`config.mk`:
```
export PLATFORM = ihp-sg13g2
export DESIGN_NAME = dm_arbiter
export DESIGN_NICKNAME = d
export VERILOG_FILES = /design/src/rtl/dm_arbiter.sv
export SDC_FILE = /design/constraint.sdc
export NUM_CORES = 2
export LEC_CHECK = 0
export ABC_AREA = 1
export BUFFER_PORTS_ARGS = -buffer_cell sg13g2_buf_2
export CAP_MARGIN = 10
export CORE_AREA = 18 18 551 554
export CTS_CLUSTER_DIAMETER = 80
export DETAILED_ROUTE_END_ITERATION = 10
export DIE_AREA = 0 0 569 572
export PLACE_DENSITY = 0.47
export SYNTH_ARGS = -nofsm -noshare
export SYNTH_HDL_FRONTEND = slang
export SYNTH_SLANG_ARGS = --single-unit
```
`constraint.sdc`:
```
create_clock -name clk_i -period 3.31 [get_ports clk_i]
set_input_delay 0.331 -clock clk_i [delete_from_list [all_inputs] [get_ports clk_i]]
set_output_delay 0.331 -clock clk_i [all_outputs]
set_load 0.01 [all_outputs]
```
`src/rtl/dm_arbiter.sv`:
```
// Two-port round-robin arbiter in front of the single-ported, multi-cycle data memory.
// Define DM_ARB_FIXED_PRIO_EN to make port 1 always win ties instead of alternating.
//
// state | meaning
// IDLE  | waiting for a request, grant decided on the next edge
// BUSY  | command latched and held on mem_*, waiting for mem_ack_i
// RESP  | one-cycle ack to the granted port, memory enable low
module dm_arbiter #(
  parameter int ADDR_W = 32,
  parameter int DATA_W = 256
) (
  input  logic              clk_i,
  input  logic              rst_i,
  input  logic              req0_i,
  input  logic              we0_i,
  input  logic [ADDR_W-1:0] addr0_i,
  input  logic [DATA_W-1:0] wdata0_i,
  output logic              ack0_o,
  output logic [DATA_W-1:0] rdata0_o,
  input  logic              req1_i,
  input  logic              we1_i,
  input  logic [ADDR_W-1:0] addr1_i,
  input  logic [DATA_W-1:0] wdata1_i,
  output logic              ack1_o,
  output logic [DATA_W-1:0] rdata1_o,
  output logic              mem_enable_o,
  output logic              mem_write_o,
  output logic [ADDR_W-1:0] mem_addr_o,
  output logic [DATA_W-1:0] mem_data_o,
  input  logic              mem_ack_i,
  input  logic [DATA_W-1:0] mem_data_i
);

  localparam logic [1:0] IDLE = 2'd0;
  localparam logic [1:0] BUSY = 2'd1;
  localparam logic [1:0] RESP = 2'd2;

  logic [1:0]        state_q;
  logic              grant_id_q;
  logic              win;
  logic [DATA_W-1:0] rdata0_q;
  logic [DATA_W-1:0] rdata1_q;
`ifndef DM_ARB_FIXED_PRIO_EN
  logic              last_grant_q;
`endif

  always_comb begin
`ifdef DM_ARB_FIXED_PRIO_EN
    win = req1_i;
`else
    win = (req0_i && req1_i) ? ~last_grant_q : req1_i;
`endif
  end

  always_ff @(posedge clk_i) begin
    if (rst_i) begin
      state_q      <= IDLE;
      grant_id_q   <= 1'b0;
      mem_enable_o <= 1'b0;
      mem_write_o  <= 1'b0;
      mem_addr_o   <= '0;
      mem_data_o   <= '0;
      rdata0_q     <= '0;
      rdata1_q     <= '0;
`ifndef DM_ARB_FIXED_PRIO_EN
      last_grant_q <= 1'b1;
`endif
    end else begin
      case (state_q)
        IDLE: begin
          if (req0_i || req1_i) begin
            grant_id_q   <= win;
            mem_enable_o <= 1'b1;
            mem_write_o  <= win ? we1_i : we0_i;
            mem_addr_o   <= win ? addr1_i : addr0_i;
            mem_data_o   <= win ? wdata1_i : wdata0_i;
            state_q      <= BUSY;
`ifndef DM_ARB_FIXED_PRIO_EN
            last_grant_q <= win;
`endif
          end
        end
        BUSY: begin
          if (mem_ack_i) begin
            mem_enable_o <= 1'b0;
            state_q      <= RESP;
          end
        end
        RESP: begin
          // Read data is shown combinationally this cycle and held from here on.
          if (!mem_write_o) begin
            if (grant_id_q) rdata1_q <= mem_data_i;
            else            rdata0_q <= mem_data_i;
          end
          state_q <= IDLE;
        end
        default: state_q <= IDLE;
      endcase
    end
  end

  assign ack0_o   = (state_q == RESP) && !grant_id_q;
  assign ack1_o   = (state_q == RESP) &&  grant_id_q;
  assign rdata0_o = (ack0_o && !mem_write_o) ? mem_data_i : rdata0_q;
  assign rdata1_o = (ack1_o && !mem_write_o) ? mem_data_i : rdata1_q;

endmodule

```
# Yosys cells after proc, flatten, opt, wreduce, memory -nomap -nowiden
# Index checks and enable logic that the tools add are counted.
[classes]
n_reduce_logical = 15
eq_ne = 4
bitwise_logic = 3
mux = 12
[op_table]
columns = ["cell", "count"]
rows = [
  ["two-way mux 256 bit", 3],
  ["two-way mux 32 bit", 1],
  ["AND reduction 3 bit", 3],
  ["logical AND 1 bit", 5],
  ["two-way mux 1 bit", 4],
  ["two-way mux 2 bit", 2],
  ["!= test 2 bit (second input constant)", 2],
  ["one-hot mux 2 bit (2 select lines)", 1],
  ["AND reduction 2 bit", 2],
  ["NOT 1 bit", 3],
  ["== test 2 x 1 -> 1 bit (second input constant)", 1],
  ["== test 2 bit (second input constant)", 1],
  ["logical NOT 1 bit", 2],
  ["logical NOT 2 bit", 1],
  ["one-hot mux 1 bit (2 select lines)", 1],
  ["nonzero test 2 bit", 1],
  ["logical OR 1 bit", 1],
]
[word_totals]
word_cells = 43
output_inout_bits = 804
inputBits = 839
regBits = 806

# Logic depth before layout (Yosys ltp)
[depth]
depth_word = 4
depth_mapped = 10
depth_no_buf = 6

# Least setup slack after synthesis
# OpenSTA, ideal clock, no wires.
[synth_path]
kind = "flip-flop to output port"
start = "register state_q[0]"
end = "output rdata1_o[160]"
arrival_ns = 0.898
t_required_ns = 2.979
path_buffers = 5
path_stages_with_launch = 11
slack_ns = 2.081
cell_sequence = "dfrbpq_1 > buf_8 > nor2_2 > and2_1 > buf_8 > nand2_2 > buf_8 > buf_16 > buf_8 > nand2_1 > nand2_1"
[synth_via]
elab_chain_cells = 4
[synth_rtl]
columns = ["element", "line_no", "source"]
rows = [
  ["from (decl)", "38", "logic [1:0] state_q;"],
  ["from (signal assigned)", "57", "state_q <= IDLE;"],
  ["from (signal assigned)", "77", "state_q <= BUSY;"],
  ["from (signal assigned)", "86", "state_q <= RESP;"],
  ["== test 2 bit", "103", "assign ack1_o = (state_q == RESP) && grant_id_q;"],
  ["logical AND 1 bit", "103", ""],
  ["logical AND 1 bit", "105", "assign rdata1_o = (ack1_o && !mem_write_o) ? mem_data_i : rdata1_q;"],
  ["two-way mux 256 bit", "105", ""],
  ["to (decl)", "25", "output logic [DATA_W-1:0] rdata1_o,"],
]
# No other way between the ends.

# Worst setup path after layout
[layout_path]
start = "register mem_write_o"
end = "output rdata1_o[55]"
[layout_via]
elab_chain_cells = 3
[layout_rtl]
columns = ["element", "line_no", "source"]
rows = [
  ["from (decl)", "27", "output logic mem_write_o,"],
  ["from (signal assigned)", "74", "mem_write_o <= win ? we1_i : we0_i;"],
  ["logical NOT 1 bit", "105", ""],
  ["logical AND 1 bit", "105", ""],
  ["two-way mux 256 bit", "105", ""],
]
# No other way between the ends.

==> results <==
- The initial utilization of the core area, before any placement, comes to 0.263.
- In the layout the commonest cells are 1661 x buf_2, 1263 x nand2_1, 853 x a21oi_1, 806 x dfrbpq_1, 806 x tiehi.
- Counting along the longest clock path gives a buffer depth of 4.
- In the final routing, the length of wire on Metal2 measures 156000 µm.
- The H-tree depth reported by CTS is 5.
- The post-detailed-placement cell area is 93300 µm².
- The later pin in the worst-skew pair is clocked with a latency of 0.46 ns.
- For this run, the share of the core covered by cells in the final layout is 0.396.
- The final worst clock skew is 0.0502 ns.
- The count of nets after finishing is 8736.
- The global route total overflow is 0.
- The number of antenna violations at the first check in global routing is 16.
- Dividing total power by cell area gives a power density of 260 nW/µm².
- At the worst endpoint, the arrival time is 2.44 ns.
- The cell type of the slowest stage on the worst timing path is dfrbpq_1.
- Detailed placement ended at an HPWL of 264000 µm.
- The detailed router placed 44.5k vias in this run.
- The cell that appears most often on the critical path is buf_1.
- The average vias per placed instance is 5.59.
- The Metal3 wire length is 143000 µm.
- The max-capacitance violation count is 0.
- The required time at the worst-slack endpoint is 2.98 ns.
- The number of pins with negative max-slew slack in the final report came to 0.
- The Metal2 track demand over resource in global routing is 0.276.
- The smallest clock period supported by the final layout is computed as 2.77 ns.
- The final weighted congestion in routability-driven placement is 0.707.
- The hold violation total from the final report came to 0.
- The type of origin of the critical path is a flip-flop.
- In this run the most critical hold path is launched from mem_data_i[211].
- Entering global routing, the biggest net connects 17 pins.
- The all-layer global routing usage is 0.117.
- For this run, global-route usage on Metal3 was measured as 0.198.
- The flow ran to the end, but the final reports show violations.
- The via count of the first global-routing pass is 44.8k.
- The area growth from synthesis to final layout is 50.5%.
- Measured against its own limit, the worst slew margin works out to 0.855.
- The die width is 569 µm.
- The number of library cell types mapped by synthesis is 22.
- After clock tree synthesis, the clock-pin slew on the worst setup and hold paths is 0.02 ns.
- The critical path contains buffers and inverters numbering 8 combined.
- The wire length of the first global-routing pass is 414000 µm.
- After filler insertion, the fill cell instance count of the layout stands at 18.1k.
- The cell sitting at the root of the clock tree is a buf_16.
- The path class of the tightest hold or removal check is in -> reg.
- After routing the design area is 112000 µm².
- The y dimension of the die is 572 µm.
- The number of failing setup endpoints in the final timing report is 0.
- The count of mapped cells out of synthesis is 4432.
- The max-fanout violation count is 1.
- The mean post-synth cell area is 16.8 µm².
- 1643 I/O pins were placed.
- The number of port buffers is 1642.
- The library cell used most frequently in the layout, excluding fill and tap cells, is buf_2.
- The peak supply drop is 0.00852 V.
- The startpoint of the most critical setup path is mem_write_o.
- The slew at the pin closest to its max-slew limit is 0.363 ns.
- For this run, design rule violations remaining after detail routing come to 0.
- The final period utilization is 0.838.
- The Metal4 track demand over resource in global routing is 0.00318.
- Setup total negative slack on the finished layout was measured at 0 ns.
- TritonCTS built the clock tree.
- Walking the worst path, the cells encountered are inv_2 > buf_1 > buf_1 > buf_2 > buf_1 > buf_1 > buf_1 > nand3_1 > nand2_1 > buf_2.
- The flip-flop and latch count after synthesis is 806.
- In the detailed route, the total length drawn on Metal4 is 11300 µm.
- The critical path class is reg -> out.
- The total iterations of the first detailed-routing run is 5.
- The cell family with the largest share of critical-path delay is buffers and inverters.
- Setup repair after global routing left no endpoint under its margin.
- The critical-path maximum fanout is 8.
- The core outline area is 284000 µm².
- The post-synthesis cell area is 74600 µm².
- For this design the static power due to leakage is 11.5 µW.
- The fraction of layout instances using a drive strength above 1 is 0.274.
- The delay of the slowest critical-path stage is 0.29 ns.
- The global routing stage identified its most utilized layer as Metal2.
- The clock sink count is 806.
- The highest clock rate is 361 MHz.
- For this run, the number of Yosys warnings is 1.
- The die covers 325000 µm².
- The number of violations reported at the end of detailed-routing iteration 0 is 2816.
- The tap cell count is 0.
- The post-detailed-route count of antenna-violating nets is 0.
- For this block, the routed nets add up to 310000 µm of wire.
- The average detailed-routed wire length per instance is 39.0 µm.
- The checks that failed: fanout limit.
- Row generation in the floorplan step produced 141 rows.
- Of the synthesized area, sequential elements account for 0.529.
- The startpoint identified for the worst register-to-register timing path is state_q[0].
- Counting the buffers created by CTS gives 162.
- STA classifies the critical path endpoint as a primary output.
[Yosys cell counts]
cell	count	area share
a21oi_1	853	0.10
a21oi_2	240	0.047
and2_1	1	0.00012
buf_1	87	0.0085
buf_16	34	0.021
buf_2	103	0.013
buf_4	48	0.0093
buf_8	121	0.038
dfrbpq_1	806	0.53
inv_1	2	0.00015
inv_2	2	0.00019
inv_8	1	0.00024
nand2_1	1263	0.12
nand2_2	59	0.0086
nand3_1	515	0.063
nand3b_1	1	0.00017
nor2_1	2	0.00019
nor2_2	2	0.00029
nor2b_2	1	0.00017
nor3_2	1	0.00022
o21ai_1	289	0.035
tiehi	1	0.000097
[layer usage]
layer | share of wire | vias up
Metal1 | - | 21900
Metal2 | 0.50 | 21300
Metal3 | 0.46 | 1222
Metal4 | 0.036 | 30
Metal5 | 0.00097 | -
[metrics by stage]
stage / hold WS, ns / power (µW) / worst slack [ns] / instances
global placement: 0.286 / 16700 / 0.669 / 7098
global route: 0.000124 / 30000 / 0.00335 / 7954
floorplan: 0.276 / 15500 / 2.08 / 5237
CTS: 0.00000527 / 29100 / 0.0993 / 7755
finish: 0.130 / 29200 / 0.537 / 7955
detailed placement: 0.289 / 16700 / 0.695 / 7098
[flip-flops by register name, summed over array words and instances (netlist names)]
| register | count |
|---|---|
| grant_id_q | 1 |
| last_grant_q | 1 |
| mem_addr_o | 32 |
| mem_data_o | 256 |
| mem_enable_o | 1 |
| mem_write_o | 1 |
| rdata0_q | 256 |
| rdata1_q | 256 |
| state_q | 2 |
[power breakdown]
group / internal [µW] / switching, µW
Sequential: 13800 / 177
Combinational: 1390 / 1900
Clock: 8220 / 3750
[cell type report]
type	count	area, µm²	share of cell area
Antenna cell	6	32.7	0.000291
Clock buffer	190	8470	0.0754
Inverter	5	45.4	0.000404
Tie cell	806	5850	0.0521
Clock inverter	26	163	0.00145
Sequential cell	806	39500	0.352
Multi-Input combinational cell	3227	28400	0.253
Timing Repair Buffer	2889	29900	0.266
[cell families after synthesis]
| kind of cell | Yosys count | synth area share |
|---|---|---|
| AND/OR/NAND/NOR | 1845 | 0.195 |
| AO/OA/AOI/OAI | 1382 | 0.186 |
| flip-flops | 806 | 0.529 |
| buffers and inverters | 398 | 0.0898 |
| other | 1 | 0.0000973 |
[worst min-delay path: stages]
cell and delay (ns):
buf_2 0.07, nand3_1 0.05, a21oi_1 0.06
[final timing paths]
path / end / slack, ns / cells after the start
setup / recovery: rdata1_o[55] / 0.54 / 10
hold / removal: rdata0_q[211] / 0.13 / 3
setup reg to reg: mem_data_o[184] / 0.87 / 10
hold reg to reg: rdata1_q[178] / 0.29 / 2
[timing repair]
action,4_1_cts,5_1_grt
resized for setup,0,4
endpoints found under the hold margin,398,210
setup buffers,0,0
hold buffers,441,194
setup endpoints to repair,0,55
Power figures use the tool's default switching activity.
